===== src/rtl/e1_bram_ctrl_pkg.sv =====
// Shared types and default sizes for the E1 block RAM controller.
// Imported by the controller top and its arbiter.
package e1_bram_pkg;

  typedef enum logic {ST_INIT, ST_RUN} e1_bram_state_t;

  localparam int E1_DATA_W = 64;
  localparam int E1_DEPTH  = 64;

endpackage


===== src/rtl/e1_bram_ctrl_rr_arb2.sv =====
// Two-way round-robin arbiter; ptr names the favoured requester.
// A lone requester always wins; ptr moves only on a contested grant.
module rr_arb2
  import e1_bram_pkg::*;
(
  input  logic       clk,
  input  logic       rst_n,
  input  logic [1:0] req,
  output logic [1:0] gnt
);

  logic ptr;

  always_comb begin
    gnt = 2'b00;
    unique case (req)
      2'b01:   gnt = 2'b01;
      2'b10:   gnt = 2'b10;
      2'b11:   gnt = ptr ? 2'b10 : 2'b01;
      default: gnt = 2'b00;
    endcase
  end

  always_ff @(posedge clk or negedge rst_n) begin
    if (!rst_n) begin
      ptr <= 1'b0;
    end else if (&req) begin
      ptr <= ~ptr;
    end
  end

endmodule


===== src/rtl/e1_bram_ctrl.sv =====
// Front end for one simple dual-port BRAM: clear sweep after reset,
// one writer on port A, two round-robin readers on port B.
module e1_bram_ctrl
  import e1_bram_pkg::*;
#(
  parameter int DATA_WIDTH = E1_DATA_W,
  parameter int DEPTH      = E1_DEPTH,
  parameter int ADDR_WIDTH = $clog2(DEPTH),
  parameter logic [DATA_WIDTH-1:0] INIT_VALUE = '0
) (
  input  logic                  clk,
  input  logic                  rst_n,
  input  logic                  init_req,
  output logic                  init_busy,
  input  logic                  wr_valid,
  output logic                  wr_ready,
  input  logic [ADDR_WIDTH-1:0] wr_addr,
  input  logic [DATA_WIDTH-1:0] wr_data,
  input  logic                  rd0_valid,
  output logic                  rd0_ready,
  input  logic [ADDR_WIDTH-1:0] rd0_addr,
  output logic                  rd0_rvalid,
  output logic [DATA_WIDTH-1:0] rd0_rdata,
  input  logic                  rd1_valid,
  output logic                  rd1_ready,
  input  logic [ADDR_WIDTH-1:0] rd1_addr,
  output logic                  rd1_rvalid,
  output logic [DATA_WIDTH-1:0] rd1_rdata,
  output logic                  bram_en_a,
  output logic                  bram_we_a,
  output logic [ADDR_WIDTH-1:0] bram_addr_a,
  output logic [DATA_WIDTH-1:0] bram_din_a,
  output logic                  bram_en_b,
  output logic [ADDR_WIDTH-1:0] bram_addr_b,
  input  logic [DATA_WIDTH-1:0] bram_dout_b
);

  localparam logic [ADDR_WIDTH-1:0] LAST = ADDR_WIDTH'(DEPTH - 1);

  e1_bram_state_t        state, state_nxt;
  logic [ADDR_WIDTH-1:0] sweep_addr, sweep_nxt;
  logic                  run;
  logic [1:0]            req, gnt;
  logic [1:0]            rvalid_q;

  assign run = (state == ST_RUN);
  assign req = {rd1_valid, rd0_valid} & {2{run}};

  rr_arb2 u_arb (
    .clk   (clk),
    .rst_n (rst_n),
    .req   (req),
    .gnt   (gnt)
  );

  always_ff @(posedge clk or negedge rst_n) begin
    if (!rst_n) begin
      state      <= ST_INIT;
      sweep_addr <= '0;
      rvalid_q   <= 2'b00;
    end else begin
      state      <= state_nxt;
      sweep_addr <= sweep_nxt;
      rvalid_q   <= gnt;
    end
  end

  always_comb begin
    state_nxt   = state;
    sweep_nxt   = sweep_addr;
    init_busy   = 1'b0;
    wr_ready    = 1'b0;
    bram_en_a   = 1'b0;
    bram_we_a   = 1'b0;
    bram_addr_a = wr_addr;
    bram_din_a  = wr_data;
    unique case (state)
      ST_INIT: begin
        init_busy   = 1'b1;
        bram_en_a   = 1'b1;
        bram_we_a   = 1'b1;
        bram_addr_a = sweep_addr;
        bram_din_a  = INIT_VALUE;
        // Stop on the last word rather than wrapping, so any DEPTH works.
        if (sweep_addr == LAST) begin
          state_nxt = ST_RUN;
        end else begin
          sweep_nxt = sweep_addr + 1'b1;
        end
      end
      ST_RUN: begin
        wr_ready  = 1'b1;
        bram_en_a = wr_valid;
        bram_we_a = wr_valid;
        if (init_req) begin
          state_nxt = ST_INIT;
          sweep_nxt = '0;
        end
      end
      default: state_nxt = ST_INIT;
    endcase
  end

  assign rd0_ready   = gnt[0];
  assign rd1_ready   = gnt[1];
  assign bram_en_b   = |gnt;
  assign bram_addr_b = gnt[1] ? rd1_addr : rd0_addr;

  assign rd0_rvalid = rvalid_q[0];
  assign rd1_rvalid = rvalid_q[1];
  assign rd0_rdata  = rvalid_q[0] ? bram_dout_b : '0;
  assign rd1_rdata  = rvalid_q[1] ? bram_dout_b : '0;

endmodule


===== config.mk =====
export PLATFORM = ihp-sg13g2
export DESIGN_NAME = e1_bram_ctrl
export DESIGN_NICKNAME = d
export VERILOG_FILES = /design/src/rtl/e1_bram_ctrl_pkg.sv /design/src/rtl/e1_bram_ctrl_rr_arb2.sv /design/src/rtl/e1_bram_ctrl.sv
export SDC_FILE = /design/constraint.sdc
export NUM_CORES = 1
export LEC_CHECK = 0
export BUFFER_PORTS_ARGS = -buffer_cell sg13g2_buf_2
export CELL_PAD_IN_SITES_DETAIL_PLACEMENT = 0
export CELL_PAD_IN_SITES_GLOBAL_PLACEMENT = 1
export CORE_MARGIN = 25
export CORE_UTILIZATION = 16
export CTS_CLUSTER_DIAMETER = 200
export DETAILED_ROUTE_END_ITERATION = 10
export PLACE_DENSITY = 0.87
export SYNTH_ARGS = -nofsm -noshare
export SYNTH_HDL_FRONTEND = slang
export SYNTH_SLANG_ARGS = --single-unit

===== constraint.sdc =====
create_clock -name clk -period 1 [get_ports clk]
set_input_delay 0.1 -clock clk [delete_from_list [all_inputs] [get_ports clk]]
set_output_delay 0.1 -clock clk [all_outputs]
set_load 0.005 [all_outputs]

===== ihp-sg13g2_excerpts/config.mk =====
# From ihp-sg13g2/config.mk (excerpt)
# A value set with ?= is a default, which the design's own settings replace.
export DONT_USE_CELLS += \
sg13g2_lgcp_1 \
sg13g2_sighold \
sg13g2_slgcp_1 \
sg13g2_dfrbp_2
export IO_PLACER_V ?= Metal2
export IO_PLACER_H ?= Metal3
export CORE_MARGIN ?= 17.5
export PLACE_DENSITY ?= 0.65
export MIN_ROUTING_LAYER    ?= Metal2
export MAX_ROUTING_LAYER    ?= Metal5

===== ihp-sg13g2_excerpts/tech.lef =====
# From ihp-sg13g2/lef/sg13g2_tech.lef (excerpt)
LAYER Metal2
  TYPE ROUTING ;
  DIRECTION VERTICAL ;
  PITCH 0.48 ;
  WIDTH 0.20 ;
END Metal2
LAYER Metal3
  TYPE ROUTING ;
  DIRECTION HORIZONTAL ;
  PITCH 0.42 ;
  WIDTH 0.20 ;
END Metal3
LAYER Metal4
  TYPE ROUTING ;
  DIRECTION VERTICAL ;
  PITCH 0.48 ;
  WIDTH 0.20 ;
END Metal4
LAYER Metal5
  TYPE ROUTING ;
  DIRECTION HORIZONTAL ;
  PITCH 0.42 ;
  WIDTH 0.20 ;
END Metal5
# From ihp-sg13g2/lef/sg13g2_stdcell.lef (excerpt)
SITE CoreSite
  CLASS CORE ;
  SIZE 0.48 BY 3.78 ;
END CoreSite

===== ihp-sg13g2_excerpts/setRC.tcl =====
# From ihp-sg13g2/setRC.tcl (excerpt)
# kohm/um and pF/um, for estimates until the routed wires are extracted.
set_layer_rc -layer Metal2 -resistance 2.53519E-03 -capacitance 1.69121E-04
set_layer_rc -layer Metal3 -resistance 1.54329E-03 -capacitance 1.82832E-04
set_layer_rc -layer Metal4 -resistance 6.31424E-04 -capacitance 1.66454E-04
set_layer_rc -layer Metal5 -resistance 6.84051E-04 -capacitance 8.57431E-05
set_wire_rc -signal -resistance 2.07259E-03 -capacitance 1.73072E-04
set_wire_rc -clock -resistance 2.48603E-03 -capacitance 1.44812E-04

===== ihp-sg13g2_excerpts/cells.lib =====
/* Excerpt of the cell library that the flow read, with its values unchanged. Cells: for some kinds
   of gate, the type with the most instances after synthesis (run 1). It also covers part of the
   worst setup path after layout (run 1). Some of that path's arcs have their delay table, with only
   the index points near the path's slews and loads. Where several tables fit an arc's edges, the
   slowest sets its delay; tables that set no delay on this path are left out. Further tables are
   examples, with their first few index points only. Other cells, attributes and tables are omitted.
   */
/* ihp-sg13g2/lib/sg13g2_stdcell_typ_1p20V_25C.lib */
library (sg13g2_stdcell_typ_1p20V_25C) {
  delay_model : table_lookup;
  capacitive_load_unit (1,pf);
  leakage_power_unit : "1pW";
  time_unit : "1ns";
  voltage_unit : "1V";
  nom_temperature : 25;
  nom_voltage : 1.2;
  operating_conditions (sg13g2_stdcell_typ_1p20V_25C) {
    process : 1;
    temperature : 25;
    voltage : 1.2;
  }
  power_lut_template (POWER_7x7ds1) {
    variable_1 : input_transition_time;
    variable_2 : total_output_net_capacitance;
  }
  lu_table_template (TIMING_DELAY_7x7ds1) {
    variable_1 : input_net_transition;
    variable_2 : total_output_net_capacitance;
  }
  power_lut_template (passive_POWER_7x1ds1) {
    variable_1 : input_transition_time;
  }
  cell (sg13g2_a21oi_2) {
    area : 14.5152;
    pin (Y) {
      direction : "output";
      function : "!((A1*A2)+B1)";
      max_capacitance : 0.6;
      timing () {
        related_pin : "B1";
        timing_sense : negative_unate;
        timing_type : combinational;
        when : "(A1 * !A2)";
        cell_rise (TIMING_DELAY_7x7ds1) {
          index_1 ("0.0186, 0.0966, 0.174");
          index_2 ("0.001, 0.0468");
          values ( \
            "0.0401992, 0.177198", \
            "0.0660543, 0.212434", \
            "0.0811689, 0.246335" \
          );
        }
      }
    }
    pin (A1) {
      direction : "input";
      capacitance : 0.00581304;
      rise_capacitance : 0.00575811;
      fall_capacitance : 0.00586796;
    }
    pin (A2) {
      direction : "input";
      capacitance : 0.00608028;
      rise_capacitance : 0.00617136;
      fall_capacitance : 0.0059892;
    }
    pin (B1) {
      direction : "input";
      capacitance : 0.00564011;
      rise_capacitance : 0.00578165;
      fall_capacitance : 0.00549856;
    }
  }
  cell (sg13g2_and2_1) {
    area : 9.072;
    cell_leakage_power : 137.61;
    pin (X) {
      direction : "output";
      function : "(A*B)";
      max_capacitance : 0.3;
      internal_power () {
        related_pin : "B";
        rise_power (POWER_7x7ds1) {
          index_1 ("0.0186, 0.0966, 0.174");
          index_2 ("0.001, 0.0234");
          values ( \
            "0.00794628, 0.00835555", \
            "0.00769558, 0.00806195", \
            "0.00764991, 0.00795531" \
          );
        }
      }
    }
    pin (A) {
      direction : "input";
      capacitance : 0.00254256;
      rise_capacitance : 0.00254437;
      fall_capacitance : 0.00254074;
    }
    pin (B) {
      direction : "input";
      capacitance : 0.00253612;
      rise_capacitance : 0.0025895;
      fall_capacitance : 0.00248274;
    }
  }
  cell (sg13g2_buf_1) {
    area : 7.2576;
    cell_leakage_power : 110.317;
    pin (X) {
      direction : "output";
      function : "A";
      max_capacitance : 0.3;
    }
    pin (A) {
      direction : "input";
      capacitance : 0.00226339;
      rise_capacitance : 0.00229273;
      fall_capacitance : 0.00223405;
    }
  }
  cell (sg13g2_buf_2) {
    area : 9.072;
    pin (X) {
      direction : "output";
      function : "A";
      max_capacitance : 0.6;
      timing () {
        related_pin : "A";
        timing_sense : positive_unate;
        timing_type : combinational;
        cell_fall (TIMING_DELAY_7x7ds1) {
          index_1 ("0.0186, 0.0966, 0.174");
          index_2 ("0.001, 0.0468");
          values ( \
            "0.0610477, 0.122568", \
            "0.0973287, 0.160149", \
            "0.121182, 0.185907" \
          );
        }
      }
    }
    pin (A) {
      direction : "input";
      capacitance : 0.00261926;
      rise_capacitance : 0.002663;
      fall_capacitance : 0.00257552;
    }
  }
  cell (sg13g2_buf_8) {
    area : 23.5872;
    pin (X) {
      direction : "output";
      function : "A";
      max_capacitance : 2.4;
      timing () {
        related_pin : "A";
        timing_sense : positive_unate;
        timing_type : combinational;
        cell_rise (TIMING_DELAY_7x7ds1) {
          index_1 ("0.0186, 0.0966");
          index_2 ("0.001, 0.1872");
          values ( \
            "0.0558704, 0.128711", \
            "0.0936785, 0.167695" \
          );
        }
      }
    }
    pin (A) {
      direction : "input";
      capacitance : 0.00856578;
      rise_capacitance : 0.00870885;
      fall_capacitance : 0.00842272;
    }
  }
  cell (sg13g2_dfrbpq_1) {
    area : 48.9888;
    cell_leakage_power : 510.516;
    pin (Q) {
      direction : "output";
      function : "IQ";
      max_capacitance : 0.3;
    }
    pin (CLK) {
      direction : "input";
      capacitance : 0.00276968;
      rise_capacitance : 0.00296935;
      fall_capacitance : 0.00253673;
      internal_power () {
        rise_power (passive_POWER_7x1ds1) {
          index_1 ("0.0186, 0.0966");
          values ( \
            "0.0110468, 0.0106605" \
          );
        }
      }
    }
    pin (D) {
      direction : "input";
      capacitance : 0.00141962;
      rise_capacitance : 0.00140953;
      fall_capacitance : 0.00142972;
    }
    pin (RESET_B) {
      direction : "input";
      capacitance : 0.00508666;
      rise_capacitance : 0.00509659;
      fall_capacitance : 0.00507838;
    }
    ff (IQ,IQN) {
      clear : "RESET_B'";
      clocked_on : "CLK";
      next_state : "D";
    }
  }
  cell (sg13g2_dfrbpq_2) {
    area : 50.8032;
    pin (Q) {
      direction : "output";
      function : "IQ";
      max_capacitance : 0.6;
      timing () {
        related_pin : "CLK";
        timing_sense : non_unate;
        timing_type : rising_edge;
        cell_rise (TIMING_DELAY_7x7ds1) {
          index_1 ("0.0186, 0.0966, 0.174");
          index_2 ("0.001, 0.0468");
          values ( \
            "0.167479, 0.239245", \
            "0.205028, 0.276785", \
            "0.230715, 0.302456" \
          );
        }
      }
    }
    pin (CLK) {
      direction : "input";
      capacitance : 0.00277906;
      rise_capacitance : 0.00297907;
      fall_capacitance : 0.00254571;
    }
    pin (D) {
      direction : "input";
      capacitance : 0.00142328;
      rise_capacitance : 0.00141333;
      fall_capacitance : 0.00143324;
    }
    pin (RESET_B) {
      direction : "input";
      capacitance : 0.00513072;
      rise_capacitance : 0.00514108;
      fall_capacitance : 0.00512209;
    }
    ff (IQ,IQN) {
      clear : "RESET_B'";
      clocked_on : "CLK";
      next_state : "D";
    }
  }
  cell (sg13g2_mux2_1) {
    area : 18.144;
    pin (X) {
      direction : "output";
      function : "(!S*A0)+(S*A1)";
      max_capacitance : 0.3;
      timing () {
        related_pin : "S";
        timing_sense : negative_unate;
        timing_type : combinational;
        when : "(A0 * !A1)";
        cell_fall (TIMING_DELAY_7x7ds1) {
          index_1 ("0.0186, 0.0966");
          index_2 ("0.001, 0.0234");
          values ( \
            "0.138607, 0.204684", \
            "0.171992, 0.237997" \
          );
        }
      }
    }
    pin (A0) {
      direction : "input";
      capacitance : 0.00278055;
      rise_capacitance : 0.00282301;
      fall_capacitance : 0.00273808;
    }
    pin (A1) {
      direction : "input";
      capacitance : 0.00288461;
      rise_capacitance : 0.0029269;
      fall_capacitance : 0.00284232;
    }
    pin (S) {
      direction : "input";
      capacitance : 0.00505031;
      rise_capacitance : 0.00509659;
      fall_capacitance : 0.00500403;
    }
  }
  cell (sg13g2_nand2_2) {
    area : 10.8864;
    pin (Y) {
      direction : "output";
      function : "!(A*B)";
      max_capacitance : 0.6;
      timing () {
        related_pin : "A";
        timing_sense : negative_unate;
        timing_type : combinational;
        cell_fall (TIMING_DELAY_7x7ds1) {
          index_1 ("0.0186, 0.0966, 0.174");
          index_2 ("0.001, 0.0468");
          values ( \
            "0.027759, 0.128487", \
            "0.0486642, 0.169885", \
            "0.0604594, 0.205843" \
          );
        }
      }
    }
    pin (A) {
      direction : "input";
      capacitance : 0.00559162;
      rise_capacitance : 0.00568422;
      fall_capacitance : 0.00549903;
    }
    pin (B) {
      direction : "input";
      capacitance : 0.00571313;
      rise_capacitance : 0.00595231;
      fall_capacitance : 0.00547395;
    }
  }
}

After elaboration in Yosys (flattened, before gate mapping). Cells that the tools add are included.

Reduce and logical (&&, ||, !) cells: 3. Mux-type cells: 16. Bitwise gates (word level): 3. Equal/unequal tests: 6. Add/sub/neg operators: 1.

Operator list (number): 64-bit 2-to-1 mux (3); 6-bit 2-to-1 mux (4); 6-bit case mux with 2 select lines (1); 6-bit by 1-bit adder with 6-bit output (second input constant) (1); 6-bit == test (second input constant) (1); 2-bit case mux with 3 select lines (1); 2-bit == test (second input constant) (2); 1-bit 2-to-1 mux (4); 2-bit inequality test (second input constant) (2); 1-bit case mux with 2 select lines (2); 2-bit AND reduction (2); 2-bit bitwise AND (1); 2-bit by 1-bit == test with 1-bit output (second input constant) (1); 2-bit 2-to-1 mux (1); 1-bit NOT (2); 2-bit OR reduction (1).

Input bits: 152. Word-level logic and storage cells: 33. Output and inout port bits: 213. Flip-flop bits (word level): 10.

Depth between registers and ports, before layout. Gate-level depths: netlist (run 1).

Depth after elaboration: 4. Gate-level depth with buffers: 5.

Cells and area by module. A second synthesis (run 1) with hierarchy kept.

Cells, all modules: 283. Area, all modules: 3062.7 um^2.

Modules (own cells, without submodules): e1_bram_ctrl (cells an instance 276, instances 1, area each 2955.6 um^2); rr_arb2 (cells an instance 7, instances 1, area each 107.0 um^2).

Worst setup path before layout (run 1). Ideal clock, no wire load.

Path kind: register to output. From: register state (netlist: run). To: output port bram_addr_b[0]. Arrival time: 0.674 ns. Stages on the path, launching flop included: 5. Slack: 0.226 ns. Data required time: 0.900 ns. Cell sequence: dfrbpq_1 buf_8 nand2_2 a21oi_2 mux2_1.

Cells in the longest elaborated chain, start to end: 4. Elaborated cells between the ends (all ways): 6.

Ends and longest elaborated chain: from (decl) (RTL line e1_bram_ctrl.sv:40) `e1_bram_state_t state, state_nxt;`; from (signal assigned) (RTL line e1_bram_ctrl.sv:62) `state <= state_nxt;`; 2-bit bitwise AND * (RTL line e1_bram_ctrl.sv:47) `assign req = {rd1_valid, rd0_valid} & {2{run}};`; 2-bit == test / 2-bit by 1-bit == test with 1-bit output (equally long branches) (RTL line e1_bram_ctrl_rr_arb2.sv:16) `unique case (req)`; 2-bit case mux with 3 select lines * (RTL line e1_bram_ctrl_rr_arb2.sv:16); net rd1_ready (RTL line e1_bram_ctrl.sv:25) `output logic rd1_ready,`; 6-bit 2-to-1 mux * (RTL line e1_bram_ctrl.sv:107) `assign bram_addr_b = gnt[1] ? rd1_addr : rd0_addr;`; to (decl) (RTL line e1_bram_ctrl.sv:34) `output logic [ADDR_WIDTH-1:0] bram_addr_b,`.

The timed path passes the listed nets; every way through them passes the cells marked *.

Worst setup path after layout (run 1).
From: register state (netlist: run). To: output port bram_addr_b[2].

Cells in the longest elaborated chain, start to end: 4. Elaborated cells between the ends (all ways): 6.

Ends and longest elaborated chain (RTL line): 2-bit bitwise AND * (e1_bram_ctrl.sv:47); 2-bit == test / 2-bit by 1-bit == test with 1-bit output (equally long branches) (e1_bram_ctrl_rr_arb2.sv:16); 2-bit case mux with 3 select lines * (e1_bram_ctrl_rr_arb2.sv:16); 6-bit 2-to-1 mux * (e1_bram_ctrl.sv:107).

Every way passes the cells marked *; elsewhere a longest branch is shown, timed or not.

Use of the excerpt's cells after synthesis (run 1).
Cells by type: and2_1 (number 194, area of all instances 1760.0 um^2); buf_1 (number 18, area of all instances 130.6 um^2); dfrbpq_1 (number 10, area of all instances 489.9 um^2); mux2_1 (number 7, area of all instances 127.0 um^2); buf_2 (number 4, area of all instances 36.3 um^2); buf_8 (number 2, area of all instances 47.2 um^2); a21oi_2 (number 1, area of all instances 14.5 um^2); nand2_2 (number 1, area of all instances 10.9 um^2); types not in the excerpt (17) (number 44, area of all instances 433.6 um^2); total (number 281, area of all instances 3050.0 um^2).

Slew, load and delay along the final worst setup path (run 1). Loads are pin plus wire capacitance. Wire resistance can move a delay away from a plain table lookup.

Path kind: register to output. Launch clock arrival: 0.1657 ns.

Arc by arc: dfrbpq_2 (arc CLK to Q, edge in and out rise to rise, input wire delay 0.0000 ns, input transition 0.0395 ns, load 0.0334 pF, cell delay 0.2280 ns, arrival at the output 0.3937 ns); nand2_2 (arc A to Y, edge in and out rise to fall, input wire delay 0.0006 ns, input transition 0.0785 ns, load 0.0063 pF, cell delay 0.0573 ns, arrival at the output 0.4516 ns); a21oi_2 (arc B1 to Y, edge in and out fall to rise, input wire delay 0.0000 ns, input transition 0.0410 ns, load 0.0091 pF, cell delay 0.0724 ns, arrival at the output 0.5240 ns); buf_8 (arc A to X, edge in and out rise to rise, input wire delay 0.0000 ns, input transition 0.0648 ns, load 0.0506 pF, cell delay 0.0971 ns, arrival at the output 0.6212 ns); mux2_1 (arc S to X, edge in and out rise to fall, input wire delay 0.0013 ns, input transition 0.0388 ns, load 0.0052 pF, cell delay 0.1598 ns, arrival at the output 0.7823 ns); buf_2 (arc A to X, edge in and out fall to fall, input wire delay 0.0000 ns, input transition 0.0404 ns, load 0.0091 pF, cell delay 0.0820 ns, arrival at the output 0.8644 ns).

Arrival time: 0.8645 ns. Data required time: 0.9000 ns. Slack: 0.0355 ns.

==> results.json, run 1 <==
{
  "ctsHoldBuffers": 0,
  "timing.final.crit_period_ps": 964,
  "cap_violations": 0,
  "crit_path_start_kind": "register",
  "synthMuxAreaShare_pct": 4.82,
  "setup-violations-final": 0,
  "syn_area_sq_um": 3050,
  "max_slew_margin_pct": 93.6,
  "synth-seq-area-share_pct": 16.1,
  "start_util_pct": 16.3,
  "grt_pass1_vias": 3216,
  "totalWireLength_mm": 20.8,
  "fmax_ghz": 1.04,
  "timing.final.crit_share_pct": 96.4,
  "dr.first_iter.drc_count": 101,
  "io_pins": 365,
  "syn_to_final_growth_pct": 120,
  "clockBufferDepth": 2,
  "worstPathArrival_ps": 860,
  "critPathSlowestCell": "dfrbpq_2",
  "avgSynthCellArea_sq_um": 10.9,
  "worst_setup_path_end_kind": "output pin",
  "rrSetupSlack_ps": 170,
  "final_cell_area_sq_um": 6720,
  "skew_ps": 2.42,
  "hold_class": "in -> reg",
  "core_area_sq_um": 18700,
  "grt_max_degree": 9,
  "fillers": 1290,
  "rows": 36,
  "syn-instance-count": 281,
  "via_per_inst": 4.60,
  "firstDrtPassIters": 4,
  "synthFlopType": "dfrbpq_1",
  "critPathKind": "reg -> out",
  "clk_pin_slew_worst_paths_ps": 40,
  "synth_xor_area_share_pct": 0.476,
  "antenna_found_initial": 0,
  "synth-simple-area-share_pct": 63.8,
  "status": "complete, no violations",
  "place_congestion": 0.619,
  "critical_path.top_delay_family": "flip-flops",
  "syn-num-nets": 433,
  "synth_largest_area_cell": "and2_1",
  "drive_gt1_share_pct": 61.1,
  "required_ps": 900,
  "min_path_cells": 2,
  "total_power_mw": 3.74,
  "crit_buf_inv": 2,
  "h-tree-depth": 1,
  "worstRegToRegCells": 3,
  "hold_ws_ps": 115,
  "ys_seq_elements": 10,
  "routed-via-count": 3061,
  "ys.warnings.count": 1,
  "nNetsFinal": 820,
  "cts-root-buf": "buf_4",
  "cp_max_fo": 8,
  "ys_types": 25,
  "rsz0062_at_grt": "true",
  "wl_per_cell_microns": 31.3,
  "drtAntennaViolNets": 0,
  "gr-total-overflow": 0,
  "cts_tree": "done",
  "slowest_delay_ps": 230,
  "antenna-diode-count": 0,
  "grt_first_pass_wirelength_mm": 27.9,
  "synth_area_leaders": "and2_1 58%, dfrbpq_1 16%, buf_1 4.3%",
  "synth_comb_area_leader": "simple AND/OR/NAND/NOR gates",
  "cp.depth": 5,
  "die_w_microns": 188,
  "dieHeight_microns": 188,
  "clock_sinks": 10,
  "slew_violations": 0,
  "dpl.hpwl_mm": 19.2,
  "cts_made_buffers": 3,
  "p_leak_nw": 798,
  "die_area_sq_um": 35400,
  "clock_latency_ps": 170,
  "yosysTopAreaCellShare_pct": 57.7,
  "drv_fanout": 0,
  "synth-compound-area-share_pct": 6.66,
  "cp_cell_sequence": "nand2_2, a21oi_2, buf_8, mux2_1, buf_2",
  "powerDensity_nw_per_um2": 556,
  "ir_drop_mv": 6.88,
  "worstMarginPinSlew_ps": 161,
  "hold_viol_final": 0,
  "grt_util_all_layers_pct": 7.37,
  "remaining_drc_errors": 0,
  "placed_cell_area_sq_um": 6520,
  "portBuffers": 364,
  "nWellTaps": 0
}
==> cell type report <==
cell class	instances	area, sq um	area share, %
timing repair buffer	407	3840	57.1
multi-input combinational	242	2320	34.5
sequential	10	495	7.37
clock buffer	3	43.5	0.648
inverter	4	21.8	0.324
==> layer usage <==
layer,GRT usage [%],wire length (microns),up-vias
Metal4,0,231,0
Metal5,0,0,-
Metal3,12.6,9970,28
Metal2,17.4,10600,1396
Metal1,-,-,1637
==> placed cells by master, fill, tap and decap left out <==
master    netlist  final
inv_1           4      4
a21o_1          5      5
o21ai_1         4      4
nor2b_1         3      2
and2_1        194    194
nand4_1         1      1
buf_4           1      8
nand2_1         5      4
a221oi_1        1      1
nand2_2         1      2
dfrbpq_1       10      7
and3_1          1      1
dfrbpq_2        0      3
nand3_1         3      3
a22oi_1         1      1
buf_1          18     13
xnor2_1         1      1
buf_8           2     10
nor2b_2         0      1
mux2_1          7      7
and4_2          1      1
nand2b_1        4      4
nor2_1          1      1
a21oi_1         7      6
buf_2           4    379
a21oi_2         1      2
mux2_2          1      1
==> registers in the layout, summed over array words and instances, names as in the netlist <==
signal      count
u_arb.ptr       1
rvalid_q        2
sweep_addr      6
run             1
==> worst reg2reg max path: cells and delay by family (launching register included) <==
family	cells	stage delay (ps)
compound gates	1	120
flops	1	210
simple gates	2	360
==> synthesized netlist by cell type, types with 2 or more instances <==
| cell | instances |
|---|---|
| a21o_1 | 5 |
| and2_1 | 194 |
| nor2b_1 | 3 |
| buf_8 | 2 |
| nand2b_1 | 4 |
| buf_2 | 4 |
| inv_1 | 4 |
| o21ai_1 | 4 |
| nand2_1 | 5 |
| mux2_1 | 7 |
| a21oi_1 | 7 |
| nand3_1 | 3 |
| buf_1 | 18 |
| dfrbpq_1 | 10 |
==> report_power, final <==
group          total [mW]  switching [mW]  internal [mW]
Combinational        2.66            1.15           1.50
Clock               0.192          0.0814          0.110
Sequential          0.888           0.109          0.779
==> cell families after synthesis <==
kind of cell    after synthesis
mux                           8
simple gates                214
compound gates               19
buf+inv                      29
flops                        10
xor+xnor                      1
==> what timing repair did <==
action,in CTS,in global routing
gates resized for setup,12,16
endpoints found under the setup margin,69,44
setup buffers,1,1
==> per-stage QoR <==
| step | TNS, ps | utilization, % | setup WS, ps | cells |
|---|---|---|---|---|
| detailed placement | 0 | 34.9 | 74.1 | 661 |
| CTS | -4.56 | 35.4 | -4.56 | 665 |
| global route | -112 | 36.0 | -22.5 | 666 |
| global placement | 0 | 34.9 | 109 | 661 |
| floorplan | 0 | - | 226 | 281 |
| finish | 0 | 36.0 | 35.5 | 666 |
==> final timing paths <==
path,endpoint,start
hold / removal,rvalid_q[0],rd1_valid
max in group asynchronous,sweep_addr[4],rst_n
setup reg to reg,run,sweep_addr[2]
setup / recovery,bram_addr_b[2],run
min in group asynchronous,run,rst_n
hold reg to reg,u_arb.ptr,u_arb.ptr
Power figures use the tool's default switching activity.
==> run 2: changes to the inputs <==
--- a/config.mk
+++ b/config.mk
@@ -8,7 +8,7 @@
 export BUFFER_PORTS_ARGS = -buffer_cell sg13g2_buf_2
 export CELL_PAD_IN_SITES_DETAIL_PLACEMENT = 0
 export CELL_PAD_IN_SITES_GLOBAL_PLACEMENT = 1
-export CORE_MARGIN = 25
+export CORE_MARGIN = 17
 export CORE_UTILIZATION = 16
 export CTS_CLUSTER_DIAMETER = 200
 export DETAILED_ROUTE_END_ITERATION = 10
==> results.json, run 2 (synthesis results as in run 1) <==
{
  "place_congestion": 0.602,
  "finalSetupTns_ps": 0,
  "syn_to_final_growth_pct": 120,
  "largest_registers": "sweep_addr: 6 flops, rvalid_q: 2 flops",
  "remaining_drc_errors": 0,
  "ctsHoldBuffers": 0,
  "clock_latency_ps": 170,
  "most-common-layout-cells": "380 x buf_2, 194 x and2_1, 20 x buf_1, 10 x buf_4, 7 x mux2_1",
  "max_slew_margin_pct": 90.8,
  "cap_violations": 0,
  "firstDrtPassIters": 4,
  "rsz0062_at_grt": "true",
  "worstRegToRegCells": 3,
  "routed-via-count": 3071,
  "hold_class": "in -> async",
  "timing.final.crit_period_ps": 947,
  "worstPathArrival_ps": 850,
  "gr-total-overflow": 0,
  "setup-violations-final": 0,
  "total_power_mw": 3.67,
  "place_worst_setup_slack_ps": 101,
  "skew_ps": 3.26,
  "ir_drop_mv": 7.24,
  "clock_sinks": 10,
  "die_area_sq_um": 29600,
  "dpl.hpwl_mm": 16.2,
  "slew_violations": 0,
  "die_w_microns": 172,
  "rows": 36,
  "cts-root-buf": "buf_4",
  "start_util_pct": 16.3,
  "cts_tree": "done",
  "numPlacedInstances": 666,
  "antenna-diode-count": 0,
  "timing.final.crit_share_pct": 94.7,
  "drtAntennaViolNets": 0,
  "wl_per_cell_microns": 26.4,
  "cp_max_fo": 8,
  "h-tree-depth": 1,
  "largest-register": "sweep_addr",
  "wl_metal2_mm": 9.46,
  "fin_ws_ps": 53.2,
  "grt_pass1_vias": 3078,
  "final_cell_area_sq_um": 6720,
  "antenna_found_initial": 0,
  "portBuffers": 364,
  "required_ps": 900,
  "wl_metal3_mm": 8.11,
  "fillers": 1323,
  "rrSetupSlack_ps": 150,
  "worst_setup_path_end_kind": "output pin",
  "hold_ws_ps": 115,
  "grt_util_all_layers_pct": 7.08,
  "io_pins": 365,
  "critPathKind": "reg -> out",
  "cts_made_buffers": 3,
  "largest_reg_flops": 6,
  "crit_path_start_kind": "register",
  "powerDensity_nw_per_um2": 547,
  "fmax_ghz": 1.06,
  "clockBufferDepth": 2,
  "timing.rr.start": "sweep_addr[2]",
  "fin_util_pct": 35.8,
  "worstMarginPinSlew_ps": 230,
  "totalWireLength_mm": 17.7,
  "layout_commonest_cell": "buf_2",
  "status": "complete, no violations",
  "via_per_inst": 4.57,
  "fin_cells": 672,
  "drive_gt1_share_pct": 60.4,
  "grt_max_degree": 9,
  "drv_fanout": 0,
  "core_area_sq_um": 18700,
  "p_leak_nw": 797,
  "nWellTaps": 0,
  "nNetsFinal": 826,
  "rr_endpoint": "run",
  "clk_pin_slew_worst_paths_ps": 40,
  "wl_metal4_microns": 173,
  "dr.first_iter.drc_count": 154,
  "grt_first_pass_wirelength_mm": 23.6,
  "dieHeight_microns": 172,
  "hold_viol_final": 0,
  "placed_cell_area_sq_um": 6500
}
==> run 2: cell types whose count changed in the layout (fill, tap and decap cells not counted) <==
cell,delta
buf_1,+7
buf_2,+1
buf_4,+2
buf_8,-4
dfrbpq_1,-1
dfrbpq_2,+1
nand2_1,+1
nand2_2,-1
==> run 2: worst max path at each step <==
stage | from | endpoint | depth (start not counted)
floorplan | run | bram_addr_b[0] | 4
CTS | run | bram_addr_a[2] | 5
detailed placement | run | rd0_ready | 5
global route | run | bram_din_a[20] | 5
finish | run | bram_addr_b[1] | 5
global placement | run | bram_din_a[26] | 5
==> run 2: what timing repair did <==
item                                    in CTS  in global routing
endpoints found under the setup margin      76                 94
resized for setup                           12                 22
setup buffers                                1                  2
==> run 2: layout make-up <==
cell class,count,area (sq um),share of cell area (%)
inverter,4,21.8,0.324
timing repair buffer,413,3840,57.1
sequential,10,497,7.40
multi-input combinational,242,2320,34.5
clock buffer,3,43.5,0.648
==> run 2: worst max-delay path, cell delays in order (launching register included) <==
cell and delay [ps]:
dfrbpq_2 220, nand2_2 60, a21oi_2 70, buf_8 100, mux2_1 160, buf_2 80
==> run 2: layer usage <==
layer	up-vias	GRT usage [%]	part of all wire, %
Metal1	1648	-	-
Metal2	1390	17.5	53
Metal3	33	11.4	46
Metal4	0	0	0.97
Metal5	-	0	0
==> run 2: power breakdown <==
group / internal [mW] / switching (mW)
clock network: 0.110 / 0.0842
logic: 1.48 / 1.12
registers: 0.782 / 0.0949
total: 2.37 / 1.30
==> run 3: changes to the inputs <==
==> constraint.sdc (replaced) <==
create_clock -name clk -period 0.9 [get_ports clk]
set_input_delay 0.09 -clock clk [delete_from_list [all_inputs] [get_ports clk]]
set_output_delay 0.09 -clock clk [all_outputs]
set_load 0.005 [all_outputs]
==> results.json, run 3 (synthesis results as in run 1) <==
{
  "grt_max_degree": 9,
  "required_ps": 810,
  "cap_violations": 0,
  "p_comb_share_pct": 76.3,
  "largest_registers": "sweep_addr: 6 flops, rvalid_q: 2 flops",
  "finalSetupTns_ps": -337,
  "p_leak_nw": 779,
  "cp_max_fo": 8,
  "timing.final.crit_share_pct": 106,
  "worstMarginPinSlew_ps": 148,
  "rows": 36,
  "power.switching_mw": 1.62,
  "drtAntennaViolNets": 0,
  "place_worst_setup_slack_ps": 11.7,
  "routed-via-count": 3096,
  "syn_to_final_growth_pct": 145,
  "crit_path_start_kind": "register",
  "hold_ws_ps": 112,
  "rsz0062_at_grt": "true",
  "clockBufferDepth": 2,
  "grt_util_all_layers_pct": 7.18,
  "startpoint": "run",
  "antenna_found_initial": 0,
  "placed_cell_area_sq_um": 6620,
  "totalWireLength_mm": 18.4,
  "grt_first_pass_wirelength_mm": 23.9,
  "portBuffers": 364,
  "timing.final.crit_period_ps": 958,
  "worst_setup_path_end_kind": "output pin",
  "p_clk_share_pct": 4.2,
  "cts_made_buffers": 3,
  "worstPathArrival_ps": 870,
  "timing.rr.start": "run",
  "start_util_pct": 16.3,
  "core_area_sq_um": 18700,
  "cellInternalPower_mw": 3.39,
  "setup-violations-final": 10,
  "die_w_microns": 172,
  "wl_per_cell_microns": 26.9,
  "drive_gt1_share_pct": 62.2,
  "powerDensity_nw_per_um2": 669,
  "die_area_sq_um": 29600,
  "fin_cells": 685,
  "hold_class": "in -> reg",
  "largest-register": "sweep_addr",
  "via_per_inst": 4.52,
  "ctsHoldBuffers": 0,
  "critPathKind": "reg -> out",
  "firstDrtPassIters": 4,
  "h-tree-depth": 1,
  "numPlacedInstances": 671,
  "cts-root-buf": "buf_4",
  "failed_checks": "negative setup slack",
  "fillers": 1245,
  "max_slew_margin_pct": 94.1,
  "dpl.hpwl_mm": 16.3,
  "drv_fanout": 0,
  "fin_ws_ps": -58.1,
  "ir_drop_mv": 11.5,
  "final_cell_area_sq_um": 7480,
  "skew_ps": 1.18,
  "slew_violations": 0,
  "nNetsFinal": 839,
  "dieHeight_microns": 172,
  "clock_sinks": 10,
  "hold_viol_final": 0,
  "fmax_ghz": 1.04,
  "status": "complete, but fails checks",
  "p_sw_share_pct": 32.3,
  "io_pins": 365,
  "cts_tree": "done",
  "antenna-diode-count": 0,
  "remaining_drc_errors": 0,
  "power_frac_seq_pct": 19.5,
  "grt_pass1_vias": 3177,
  "largest_reg_flops": 6,
  "clk_pin_slew_worst_paths_ps": 40,
  "layout_commonest_cell": "buf_2",
  "clock_latency_ps": 160,
  "dr.first_iter.drc_count": 137,
  "nWellTaps": 0,
  "hold_start": "rd1_valid",
  "most-common-layout-cells": "371 x buf_2, 194 x and2_1, 23 x buf_8, 17 x buf_1, 11 x buf_16",
  "gr-total-overflow": 0,
  "place_congestion": 0.589
}
run 3: worst max-delay path, stage by stage, from the launching register on:
cell and delay (ps):
dfrbpq_2 230, nand2_2 60, a21oi_2 70, buf_8 100, mux2_1 160, buf_2 80
run 3: power groups by stage:
| stage | Sequential (mW) | Combinational [mW] | Clock [mW] |
|---|---|---|---|
| floorplan | 0.945 | 1.26 | 0 |
| global placement | 0.960 | 2.84 | 0 |
| detailed placement | 0.963 | 2.84 | 0 |
| CTS | 0.972 | 3.24 | 0.219 |
| global route | 0.999 | 4.09 | 0.236 |
| finish | 0.978 | 3.82 | 0.209 |
run 3: layer usage:
metal,wire (microns),up-vias,GRT usage [%],share of wire (%)
Metal2,10100,1380,18.0,55
Metal4,178,0,0,0.97
Metal5,0,-,0,0
Metal3,8080,38,11.4,44
Metal1,-,1678,-,-
run 3: layout make-up:
type / count / area [sq um] / area share, %
Timing Repair Buffer: 426 / 4590 / 61.3
Sequential cell: 10 / 497 / 6.64
Multi-Input combinational cell: 242 / 2330 / 31.2
Clock buffer: 3 / 43.5 / 0.582
Inverter: 4 / 21.8 / 0.291
run 3: through the flow:
step / util (%) / power (mW)
global route: 39.9 / 5.33
detailed placement: 35.3 / 3.81
global placement: 35.3 / 3.80
floorplan: - / 2.20
CTS: 37.0 / 4.43
finish: 39.9 / 5.00
run 3: what timing repair did:
action                     CTS  global route
setup buffers                4             8
gates resized for setup     39            54
hold endpoints to repair     0             0
setup endpoints to repair  185           162
pin swaps                    3             6
run 3: path summary, 6_finish.rpt:
path	slack, ps	to	depth (start not counted)
max in group asynchronous	580	rvalid_q[0]	2
min	110	rvalid_q[0]	2
max reg2reg	60	sweep_addr[2]	5
min reg2reg	300	u_arb.ptr	1
min in group asynchronous	130	run	1
max	-60	bram_addr_b[5]	5
